--- src/rtl/seg7_scan_driver.sv ---
// seg7_scan_driver
// Time-multiplexes four BCD digits onto a common-anode 4-digit 7-segment
// display. Each digit slot starts with a short all-anodes-off window to
// suppress ghosting between digits. Per-digit blink, decimal points and
// leading-zero suppression of digit 3 are supported. All inputs are sampled
// into shadow registers once per frame, so a digit never changes mid-scan.
//
// Ports:
//   clk         system clock
//   rst         synchronous, active-high reset
//   digits      four BCD codes, [3:0] = digit 0 (rightmost) .. [15:12] = digit 3
//   blink_mask  bit i set: digit i blanked during the blink-off phase
//   dp_mask     bit i set: decimal point lit on digit i
//   lz_blank    suppress digit 3 when its code is 0
//   an          anode enables, active-low, at most one low at a time
//   seg         segments {g,f,e,d,c,b,a}, active-low
//   dp          decimal point, active-low
module seg7_scan_driver #(
    parameter int REFRESH_DIV  = 100_000,    // clocks per digit slot, >= 2
    parameter int BLANK_CYCLES = 1_000,      // blank clocks at slot start
    parameter int BLINK_DIV    = 50_000_000  // clocks per blink phase, >= 1
) (
    input  logic        clk,
    input  logic        rst,
    input  logic [15:0] digits,
    input  logic [3:0]  blink_mask,
    input  logic [3:0]  dp_mask,
    input  logic        lz_blank,
    output logic [3:0]  an,
    output logic [6:0]  seg,
    output logic        dp
);

    localparam int CW = $clog2(REFRESH_DIV);
    localparam int BW = (BLINK_DIV > 1) ? $clog2(BLINK_DIV) : 1;

    localparam logic [CW-1:0] CNT_LAST  = CW'(REFRESH_DIV - 1);
    localparam logic [CW-1:0] CNT_BLANK = CW'(BLANK_CYCLES);
    localparam logic [BW-1:0] BCNT_LAST = BW'(BLINK_DIV - 1);

    // Per-frame snapshot of every display input.
    typedef struct packed {
        logic [15:0] digits;
        logic [3:0]  blink_mask;
        logic [3:0]  dp_mask;
        logic        lz_blank;
    } shadow_t;

    // Active-low gfedcba pattern for one code; codes above 0xA show nothing.
    function automatic logic [6:0] decode(input logic [3:0] code);
        case (code)
            4'h0:    decode = 7'h40;
            4'h1:    decode = 7'h79;
            4'h2:    decode = 7'h24;
            4'h3:    decode = 7'h30;
            4'h4:    decode = 7'h19;
            4'h5:    decode = 7'h12;
            4'h6:    decode = 7'h02;
            4'h7:    decode = 7'h78;
            4'h8:    decode = 7'h00;
            4'h9:    decode = 7'h10;
            4'hA:    decode = 7'h3F;  // minus sign, g only
            default: decode = 7'h7F;
        endcase
    endfunction

    logic [CW-1:0] cnt_q, cnt_d;
    logic [1:0]    idx_q, idx_d;
    logic [BW-1:0] bcnt_q, bcnt_d;
    logic          bph_q, bph_d;
    shadow_t       shadow_q, shadow_d;
    logic [3:0]    an_q, an_d;
    logic [6:0]    seg_q, seg_d;
    logic          dp_q, dp_d;

    logic       slot_last;
    logic       frame_end;
    logic [3:0] code;
    logic       blank;

    assign slot_last = (cnt_q == CNT_LAST);
    assign frame_end = slot_last && (idx_q == 2'd3);
    assign code      = shadow_q.digits[{idx_q, 2'b00} +: 4];

    // Blanking window, blink-off phase, or a suppressed leading zero.
    assign blank = (cnt_q < CNT_BLANK)
                || (shadow_q.blink_mask[idx_q] && bph_q)
                || ((idx_q == 2'd3) && shadow_q.lz_blank && (code == 4'd0));

    always_comb begin
        // NOTE: every signal gets a default first so no path leaves it unassigned (no latches).
        cnt_d    = cnt_q + CW'(1);
        idx_d    = idx_q;
        bcnt_d   = bcnt_q + BW'(1);
        bph_d    = bph_q;
        shadow_d = shadow_q;
        an_d     = 4'b1111;
        seg_d    = 7'h7F;
        dp_d     = 1'b1;

        if (slot_last) begin
            cnt_d = '0;
            idx_d = idx_q + 2'd1;
        end

        // Inputs only take effect at a frame boundary.
        if (frame_end) begin
            shadow_d = {digits, blink_mask, dp_mask, lz_blank};
        end

        if (bcnt_q == BCNT_LAST) begin
            bcnt_d = '0;
            bph_d  = ~bph_q;
        end

        if (!blank) begin
            an_d  = ~(4'b0001 << idx_q);
            seg_d = decode(code);
            dp_d  = ~shadow_q.dp_mask[idx_q];
        end
    end

    always_ff @(posedge clk) begin
        // NOTE: sequential state uses non-blocking assignments so all flops update together.
        if (rst) begin
            cnt_q    <= '0;
            idx_q    <= 2'd0;
            bcnt_q   <= '0;
            bph_q    <= 1'b0;
            // NOTE: the snapshot registers are reset so the first frame shows a defined "0".
            shadow_q <= '0;
            an_q     <= 4'b1111;
            seg_q    <= 7'h7F;
            dp_q     <= 1'b1;
        end else begin
            cnt_q    <= cnt_d;
            idx_q    <= idx_d;
            bcnt_q   <= bcnt_d;
            bph_q    <= bph_d;
            shadow_q <= shadow_d;
            an_q     <= an_d;
            seg_q    <= seg_d;
            dp_q     <= dp_d;
        end
    end

    assign an  = an_q;
    assign seg = seg_q;
    assign dp  = dp_q;

endmodule

--- config.mk ---
export PLATFORM = ihp-sg13g2
export DESIGN_NAME = seg7_scan_driver
export DESIGN_NICKNAME = d
export VERILOG_FILES = /design/src/rtl/seg7_scan_driver.sv
export SDC_FILE = /design/constraint.sdc
export NUM_CORES = 1
export LEC_CHECK = 0
export ABC_CLOCK_PERIOD_IN_PS = 2050
export BUFFER_PORTS_ARGS = -buffer_cell sg13g2_buf_4
export CAP_MARGIN = 10
export CORE_UTILIZATION = 62
export DETAILED_ROUTE_END_ITERATION = 10
export GPL_TIMING_DRIVEN = 0
export PLACE_DENSITY = 0.85
export SYNTH_ARGS = -nofsm -noshare
export SYNTH_HDL_FRONTEND = slang
export SYNTH_SLANG_ARGS = --single-unit
export TNS_END_PERCENT = 30
--- constraint.sdc ---
create_clock -name clk -period 2.05 [get_ports clk]
set_clock_uncertainty 0.15 [all_clocks]
set_input_delay 0.1025 -clock clk [delete_from_list [all_inputs] [get_ports clk]]
set_output_delay 0.1025 -clock clk [all_outputs]
set_load 0.005 [all_outputs]
==> impl_metrics.csv, run 1 <==
group,metric,value,unit
min_path,hold_class,"flip-flop to flip-flop",
clocking,insertion_delay,0.33,ns
clocking,clk_path_buf_depth,2,
critical_path,critPathCaptureType,"flip-flop",
route,dr_wl_metal3,6144,um
die,core,12420,sq um
logic_synthesis,synth_warnings,1,
timing,final-hold-violation-count,0,
place,place_ws,0.2612,ns
cells_and_area,n_antenna_cell,0,
logic_synthesis,ys_seq_area_frac,0.5066,
clocking,htreeDepth,4,
run,max_cap_violations,0,
timing,holdWs,0.1521,ns
logic_synthesis,syn-cell-area,8027,sq um
critical_path,crit_chain,"and4_1, and2_1, buf_4, buf_1, nand4_1, buf_2, buf_4, nand2_1, a21oi_1, dlygate4sd3_1",
route,ant_nets,0,
route,drcViolationCount,0,
pwr,power_leakage,213.9,nW
critical_path,critical_path_buf_inv_count,5,
critical_path,critPathRequiredTime,2.11,ns
logic_synthesis,post-synth-top-area-cell,"dfrbpq_1",
critical_path,crit_fanout,8,
timing,timing.final.crit_share,0.9232,
route,wire_per_inst,22.74,um
critical_path,critPathArrivalTime,1.95,ns
cells_and_area,final_cells,657,
global_routing,grt_pass1_wl,24860,um
cells_and_area,regArea,4066,sq um
die,fp.dieW,148.8,um
cells_and_area,multi_input_area,3279,sq um
clocking,cts_resized,0,
clocking,cts-root-buf,"buf_4",
die,initial_core_util,0.6464,
timing,post-route-min-period,1.893,ns
place,port_buffers,37,
die,die-area,22140,sq um
outcome,status,"finished with violations",
route,first_iter_violations,335,
pwr,total_power,3.323,mW
clocking,clk_pin_slew_worst_paths,0.03,ns
pwr,power.density,323.9,nW/um^2
route,routed_wl,14940,um
logic_synthesis,synth_top_area_frac,0.5066,
timing,setup_viol,0,
route,post_drt_via_cell_ratio,5.638,
logic_synthesis,ys_types,37,
global_routing,antenna_found_initial,0,
critical_path,critPathKind,"flip-flop to flip-flop",
pwr,peakVddDrop,7.997,mV
place,place_hpwl,10980,um
cells_and_area,fillers,442,
cells_and_area,layout-drive-gt1-share,0.1598,
critical_path,path_depth,10,
cells_and_area,areaGrowthSynthToFinish,27.85,%
timing,slew_headroom,0.8660,
critical_path,crit_slowest_cell,"dlygate4sd3_1",
die,die_y,148.8,um
critical_path,critPathMaxStageDelay,0.38,ns
clocking,cts_tree,"done",
global_routing,grt_pass1_vias,3824,
min_path,whs_path_depth,2,
route,wl_metal2,8073,um
die,tapcell.inserted,0,
critical_path,cp-start-kind,"flip-flop",
timing,drv_fanout,1,
logic_synthesis,avgSynthCellArea,17.60,sq um
logic_synthesis,ys_seq_elements,83,
critical_path,critPathTopFamily,"buffers and inverters",
die,rows,29,
timing,tightest_slew,0.3359,ns
logic_synthesis,netlist_top_cells_area,"dfrbpq_1 (51%), a21oi_1 (5.9%), nand2_1 (5.8%), nor2_1 (3.8%), mux4_1 (2.8%)",
timing,rsz0062_at_grt,"false",
critical_path,worstRegToRegCells,10,
cells_and_area,layout_common_cells,"dfrbpq_1 (83), tiehi (83), nand2_1 (64), a21oi_1 (52), buf_4 (51)",
timing,layout_setup_ws,0.1575,ns
die,io_pins,39,
timing,fmax,0.5284,GHz
place,placedCellCount,598,
timing,finalMaxSlewViolations,0,
clocking,cts_inserted_buffers,17,
critical_path,cp_common_cell,"buf_4",
timing,final.setup.tns,0,ns
global_routing,grt_use_total,0.09934,
route,first_pass_iters,4,
global_routing,overflow,0,
clocking,cts.sink_count,83,
clocking,cts_setup_buffers,0,
logic_synthesis,synthCells,456,
cells_and_area,final_nets,673,
route,wl_metal4,676,um
global_routing,grt_max_degree,17,
outcome,violations,"fanout limit",
place,globalplace.congestion,0.4670,
route,vias,3704,
==> repair_timing <==
item                                    in CTS  in global routing
endpoints found under the setup margin       0                  0
hold buffers                                29                  0
hold endpoints to repair                    39                  0
==> per-layer routing <==
layer,share of wire,GRT usage,up-vias
Metal5,0.0029,0,-
Metal1,-,-,1941
Metal4,0.045,0.0008339,4
Metal3,0.41,0.1441,107
Metal2,0.54,0.2668,1652
==> cell type report <==
class | count | area share
Tie cell | 83 | 0.05870
Clock buffer | 17 | 0.03819
Buffer | 41 | 0.05888
Multi-Input combinational cell | 318 | 0.3195
Clock inverter | 13 | 0.006895
Inverter | 13 | 0.006895
Sequential cell | 83 | 0.3962
Timing Repair Buffer | 89 | 0.1147
==> per-stage QoR <==
| step | instance area (sq um) | utilization |
|---|---|---|
| after floorplan | 8622 | - |
| after global placement | 9159 | 0.7376 |
| after detailed placement | 9326 | 0.7510 |
| after CTS | 10260 | 0.8264 |
| after global routing | 10260 | 0.8264 |
| final | 10260 | 0.8264 |
==> power breakdown <==
part | internal (mW) | switching [mW]
clock network | 0.606 | 0.425
logic | 0.0631 | 0.0539
registers | 2.17 | 0.00710
total | 2.84 | 0.486
==> cells by family after synthesis <==
group                     synth area share
AOI/OAI and AO/OA                  0.09559
xor gates and xnor gates           0.04883
buffers and inverters              0.08409
DFF                                 0.5066
muxes                              0.02848
other                            0.0009042
and+or+nand+nor                     0.2355
==> synth_stat cells (all sizes together) <==
| master | count |
|---|---|
| nand3 | 17 |
| dlygate4sd2 | 1 |
| nor2 | 42 |
| buf | 40 |
| nand4 | 14 |
| or4 | 10 |
| nand2 | 73 |
| nand3b | 3 |
| xor2 | 15 |
| a22oi | 5 |
| nand2b | 8 |
| inv | 13 |
| or3 | 3 |
| nor2b | 3 |
| a221oi | 2 |
| mux4 | 6 |
| nor3 | 5 |
| xnor2 | 12 |
| a21oi | 53 |
| nor4 | 7 |
| o21ai | 19 |
| dfrbpq | 83 |
| and2 | 4 |
| a21o | 2 |
| and3 | 3 |
| and4 | 5 |
| or2 | 7 |
| tiehi | 1 |
==> worst register-to-register path, stage by stage (launching register included) <==
cell and delay, ns:
dfrbpq_1 0.23, and4_1 0.21, and2_1 0.12, buf_4 0.09
buf_1 0.16, nand4_1 0.13, buf_2 0.14, buf_4 0.10
nand2_1 0.04, a21oi_1 0.05, dlygate4sd3_1 0.38
==> worst paths after layout <==
| kind | slack [ns] | from | to |
|---|---|---|---|
| max reg2reg | 0.16 | cnt_q[0]$_SDFF_PP0_ | shadow_q[17]$_SDFFE_PP0P_ |
| min reg2reg | 0.15 | shadow_q[9]$_SDFFE_PP0P_ | shadow_q[9]$_SDFFE_PP0P_ |
| max | 0.16 | cnt_q[0]$_SDFF_PP0_ | shadow_q[17]$_SDFFE_PP0P_ |
| min | 0.15 | shadow_q[9]$_SDFFE_PP0P_ | shadow_q[9]$_SDFFE_PP0P_ |
==> registers in the layout, indices dropped and copies added, names as in the netlist <==
signal / count
seg: 7
dp: 1
bph_q: 1
an: 4
bcnt_q: 26
idx_q: 2
shadow_q: 25
cnt_q: 17
Power figures use the tool's default switching activity.
==> inputs of run 2 (changes only) <==
Settings changed: CTS_CLUSTER_DIAMETER from default to 40, PLACE_DENSITY 0.85 to 0.89.
==> impl_metrics.csv, run 2 (synthesis gave the netlist of run 1 again) <==
group,metric,value,unit
outcome,status,"finished with violations",
outcome,violations,"fanout limit",
critical_path,critPathArrivalTime,1.98,ns
route,routed_wl,16750,um
timing,fmax,0.5245,GHz
pwr,p_seq_frac,0.649,
die,io_pins,39,
pwr,peakVddDrop,4.758,mV
global_routing,grt_use_total,0.1084,
clocking,cts_setup_buffers,0,
cells_and_area,layout_common_cells,"dfrbpq_1 (83), tiehi (83), nand2_1 (64), a21oi_1 (52), buf_4 (51)",
route,wire_per_inst,25.49,um
clocking,cts_tree,"done",
route,first_iter_violations,339,
global_routing,grt_max_degree,17,
global_routing,antenna_found_initial,0,
timing,final.setup.tns,0,ns
place,globalplace.congestion,0.4609,
critical_path,crit_fanout,8,
cells_and_area,top_register,"bcnt_q",
die,rows,29,
critical_path,critPathCaptureType,"flip-flop",
critical_path,critPathKind,"flip-flop to flip-flop",
clocking,cts.sink_count,83,
route,dr_wl_metal3,6704,um
pwr,p_sw_frac,0.1530,
die,initial_core_util,0.6464,
clocking,clk_pin_slew_worst_paths,0.04,ns
place,port_buffers,37,
timing,slew_headroom,0.8795,
clocking,clk_path_buf_depth,2,
clocking,cts_inserted_buffers,17,
timing,timing.final.crit_share,0.9301,
pwr,p_clk_frac,0.315,
die,core,12420,sq um
pwr,power_leakage,222.0,nW
pwr,p_switching,0.5127,mW
die,die_y,148.8,um
route,drcViolationCount,0,
cells_and_area,final_nets,673,
timing,post-route-min-period,1.907,ns
clocking,cts-root-buf,"buf_4",
die,fp.dieW,148.8,um
critical_path,critPathRequiredTime,2.12,ns
global_routing,grt_pass1_wl,26660,um
cells_and_area,top_regs,"bcnt_q (26), shadow_q (25), cnt_q (17)",
route,vias,3994,
clocking,htreeDepth,4,
timing,setup_viol,0,
min_path,hold_class,"flip-flop to flip-flop",
run,max_cap_violations,0,
route,post_drt_via_cell_ratio,6.079,
timing,finalMaxSlewViolations,0,
timing,final-hold-violation-count,0,
route,first_pass_iters,4,
cells_and_area,n_antenna_cell,0,
timing,layout_setup_ws,0.1433,ns
die,die-area,22140,sq um
pwr,p_comb_frac,0.036,
route,ant_nets,0,
die,tapcell.inserted,0,
global_routing,overflow,0,
cells_and_area,areaGrowthSynthToFinish,27.89,%
cells_and_area,layout-drive-gt1-share,0.1629,
timing,rsz0062_at_grt,"false",
timing,tightest_slew,0.3022,ns
place,place_hpwl,11150,um
pwr,power.density,326.4,nW/um^2
critical_path,cp-start-kind,"flip-flop",
clocking,insertion_delay,0.34,ns
route,wl_metal2,8815,um
global_routing,grt_pass1_vias,3877,
cells_and_area,largest_register_ff_count,26,
place,place_ws,0.2481,ns
timing,drv_fanout,1,
pwr,p_int,2.838,mW
route,wl_metal4,1184,um
run 2: changes by cell type in the layout (fill, tap and decap cells not counted):
cell | previous run | this run
and4_2 | 0 | 1
and4_1 | 5 | 4
buf_2 | 14 | 15
buf_1 | 29 | 28
run 2: stage by stage:
step | hold slack (ns) | utilization | area, sq um | power [mW] | instances
finish | 0.1516 | 0.8267 | 10270 | 3.351 | 657
global route | 0.1420 | 0.8267 | 10270 | 3.436 | 657
CTS | 0.1496 | 0.8264 | 10260 | 3.342 | 657
floorplan | 0.05593 | - | 8622 | 2.237 | 538
global placement | 0.1233 | 0.7376 | 9159 | 2.273 | 575
detailed placement | 0.1285 | 0.7510 | 9326 | 2.278 | 598
run 2: area by class of cell:
cell class	instances	area [sq um]
Inverter	13	70.76
Sequential cell	83	4066
Multi-Input combinational cell	318	3280
Clock buffer	17	391.9
Buffer	41	604.2
Tie cell	83	602.4
Clock inverter	13	70.76
Fill cell	396	2152
Timing Repair Buffer	89	1179
run 2: per-layer routing:
| metal | GRT usage | part of all wire | vias up |
|---|---|---|---|
| Metal1 | - | - | 1937 |
| Metal2 | 0.2925 | 0.53 | 1860 |
| Metal3 | 0.1523 | 0.40 | 190 |
| Metal4 | 0.006254 | 0.071 | 7 |
| Metal5 | 0 | 0.0027 | - |
run 2: path summary, 6_finish.rpt:
kind | start | to | slack, ns | cells after the start
hold / removal | shadow_q[15]$_SDFFE_PP0P_ | shadow_q[15]$_SDFFE_PP0P_ | 0.15 | 2
setup reg to reg | cnt_q[0]$_SDFF_PP0_ | shadow_q[17]$_SDFFE_PP0P_ | 0.14 | 10
hold reg to reg | shadow_q[15]$_SDFFE_PP0P_ | shadow_q[15]$_SDFFE_PP0P_ | 0.15 | 2
setup / recovery | cnt_q[0]$_SDFF_PP0_ | shadow_q[17]$_SDFFE_PP0P_ | 0.14 | 10
run 2: power by group through the flow:
stage / Combinational, mW / Clock [mW] / Sequential [mW]
floorplan: 0.0406 / 0 / 2.20
global placement: 0.0758 / 0 / 2.20
detailed placement: 0.0805 / 0 / 2.20
CTS: 0.112 / 1.06 / 2.17
global route: 0.131 / 1.13 / 2.17
finish: 0.120 / 1.06 / 2.17
run 2: critical path, stage by stage (launching register included):
cell,delay (ns)
dfrbpq_1,0.23
and4_2,0.23
and2_1,0.13
buf_4,0.11
buf_2,0.12
nand4_1,0.12
buf_2,0.14
buf_4,0.10
nand2_1,0.04
a21oi_1,0.05
dlygate4sd3_1,0.39
run 2: timing repair:
| action | CTS | global route |
|---|---|---|
| endpoints found under the setup margin | 0 | 1 |
| resized for setup | 0 | 2 |
| endpoints found under the hold margin | 39 | 0 |
| hold buffers | 29 | 0 |
==> inputs of run 3 (changes only) <==
Settings changed: CORE_ASPECT_RATIO from default to 1.2.
==> impl_metrics.csv, run 3 (synthesis gave the netlist of run 1 again) <==
group,metric,value,unit
timing,setup_viol,0,
global_routing,overflow,0,
critical_path,critPathKind,"flip-flop to flip-flop",
pwr,p_seq_frac,0.649,
clocking,cts-root-buf,"buf_4",
route,wl_metal2,9400,um
cells_and_area,areaGrowthSynthToFinish,28.12,%
clocking,clk_pin_slew_worst_paths,0.04,ns
route,first_iter_violations,414,
run,max_cap_violations,0,
place,placed_area,9326,sq um
die,initial_core_util,0.6430,
cells_and_area,fillers,436,
die,core,12480,sq um
critical_path,cp-start-kind,"flip-flop",
cells_and_area,final_core_util,0.8238,
critical_path,critPathMaxStageDelay,0.38,ns
critical_path,critPathRequiredTime,2.12,ns
clocking,cts_inserted_buffers,17,
clocking,clk_path_buf_depth,2,
pwr,power_leakage,218.5,nW
die,die-area,22170,sq um
die,io_pins,39,
outcome,status,"finished with violations",
timing,holdWs,0.1468,ns
pwr,power.density,326.2,nW/um^2
timing,drv_fanout,1,
clocking,insertion_delay,0.34,ns
route,wire_per_inst,25.73,um
pwr,p_sw_frac,0.1537,
global_routing,grt_pass1_vias,3835,
pwr,peakVddDrop,3.702,mV
cells_and_area,post-route-cell-area,10280,sq um
cells_and_area,final_nets,674,
place,placedCellCount,598,
clocking,cts.sink_count,83,
cells_and_area,layout-drive-gt1-share,0.1641,
place,place_hpwl,10840,um
timing,rsz0062_at_grt,"false",
timing,fmax,0.5113,GHz
place,globalplace.congestion,0.4542,
route,dr_wl_metal3,5793,um
critical_path,crit_slowest_cell,"dlygate4sd3_1",
route,post_drt_via_cell_ratio,6.137,
timing,final.setup.tns,0,ns
pwr,p_clk_frac,0.315,
outcome,violations,"fanout limit",
critical_path,crit_fanout,8,
route,wl_metal4,1732,um
global_routing,grt_max_degree,17,
critical_path,critPathArrivalTime,2.03,ns
cells_and_area,layout_common_cells,"tiehi (83), dfrbpq_1 (82), nand2_1 (64), a21oi_1 (52), buf_4 (51)",
cells_and_area,mostFrequentLayoutCell,"tiehi",
die,rows,32,
route,first_pass_iters,5,
pwr,p_switching,0.5157,mW
critical_path,crit_chain,"and4_2, and2_1, buf_4, buf_2, nand4_1, buf_2, buf_4, nand2_1, a21oi_1, dlygate4sd3_1",
die,die_y,159.6,um
timing,timing.final.crit_share,0.9540,
timing,tightest_slew,0.3358,ns
min_path,hold_class,"flip-flop to flip-flop",
timing,final-hold-violation-count,0,
timing,post-route-min-period,1.956,ns
pwr,p_int,2.839,mW
timing,slew_headroom,0.8661,
route,vias,4038,
clocking,cts_setup_buffers,0,
cells_and_area,final_cells,658,
place,port_buffers,37,
route,ant_nets,0,
cells_and_area,top_register,"bcnt_q",
cells_and_area,largest_register_ff_count,26,
route,routed_wl,16930,um
clocking,htreeDepth,4,
cells_and_area,n_antenna_cell,0,
route,drcViolationCount,0,
cells_and_area,top_regs,"bcnt_q (26), shadow_q (25), cnt_q (17)",
global_routing,grt_use_total,0.1090,
die,tapcell.inserted,0,
global_routing,antenna_found_initial,0,
pwr,p_comb_frac,0.036,
global_routing,grt_pass1_wl,26860,um
timing,finalMaxSlewViolations,0,
die,fp.dieW,138.9,um
critical_path,critPathTopFamily,"buffers and inverters",
critical_path,critical_path_buf_inv_count,5,
critical_path,critPathCaptureType,"flip-flop",
clocking,cts_tree,"done",
[run 3: changes by cell type in the layout (fill, tap and decap cells not counted)]
cell           delta
dfrbpq_1          -1
dlygate4sd3_1     +1
dfrbpq_2          +1
[run 3: layout make-up]
class	count	area [sq um]	share of cell area
inverter	13	70.76	0.006881
multi-input combinational	318	3280	0.3190
clock inverter	13	70.76	0.006881
sequential	83	4068	0.3956
timing repair buffer	90	1196	0.1163
tie	83	602.4	0.05857
clock buffer	17	391.9	0.03811
buffer	41	604.2	0.05875
[run 3: final timing paths]
kind                        from                        end  slack, ns  depth (start not counted)
max          cnt_q[3]$_SDFF_PP0_  shadow_q[18]$_SDFFE_PP0P_       0.09                         10
min          cnt_q[0]$_SDFF_PP0_        cnt_q[0]$_SDFF_PP0_       0.15                          1
max reg2reg  cnt_q[3]$_SDFF_PP0_  shadow_q[18]$_SDFFE_PP0P_       0.09                         10
min reg2reg  cnt_q[0]$_SDFF_PP0_        cnt_q[0]$_SDFF_PP0_       0.15                          1
[run 3: stage by stage]
stage / setup slack (ns) / power [mW]
after detailed placement: 0.2249 / 2.279
after CTS: 0.06956 / 3.340
after global routing: 0.01092 / 3.440
after global placement: 0.5673 / 2.273
final: 0.09429 / 3.355
after floorplan: 0.7413 / 2.237
[run 3: what timing repair did]
action,in CTS,in global routing
setup endpoints to repair,0,4
hold buffers,30,0
endpoints found under the hold margin,39,0
resized for setup,0,3
[run 3: power groups by stage]
stage | Sequential, mW | Combinational [mW] | Clock [mW]
after detailed placement | 2.20 | 0.0811 | 0
final | 2.18 | 0.121 | 1.06
after global routing | 2.17 | 0.132 | 1.13
after CTS | 2.17 | 0.113 | 1.05
after global placement | 2.20 | 0.0758 | 0
after floorplan | 2.20 | 0.0406 | 0
[run 3: layer usage]
metal	up-vias	global-route usage	share of wire
Metal1	1945	-	-
Metal3	270	0.1314	0.34
Metal5	-	0	0.00024
Metal4	2	0.01061	0.10
Metal2	1821	0.3190	0.56
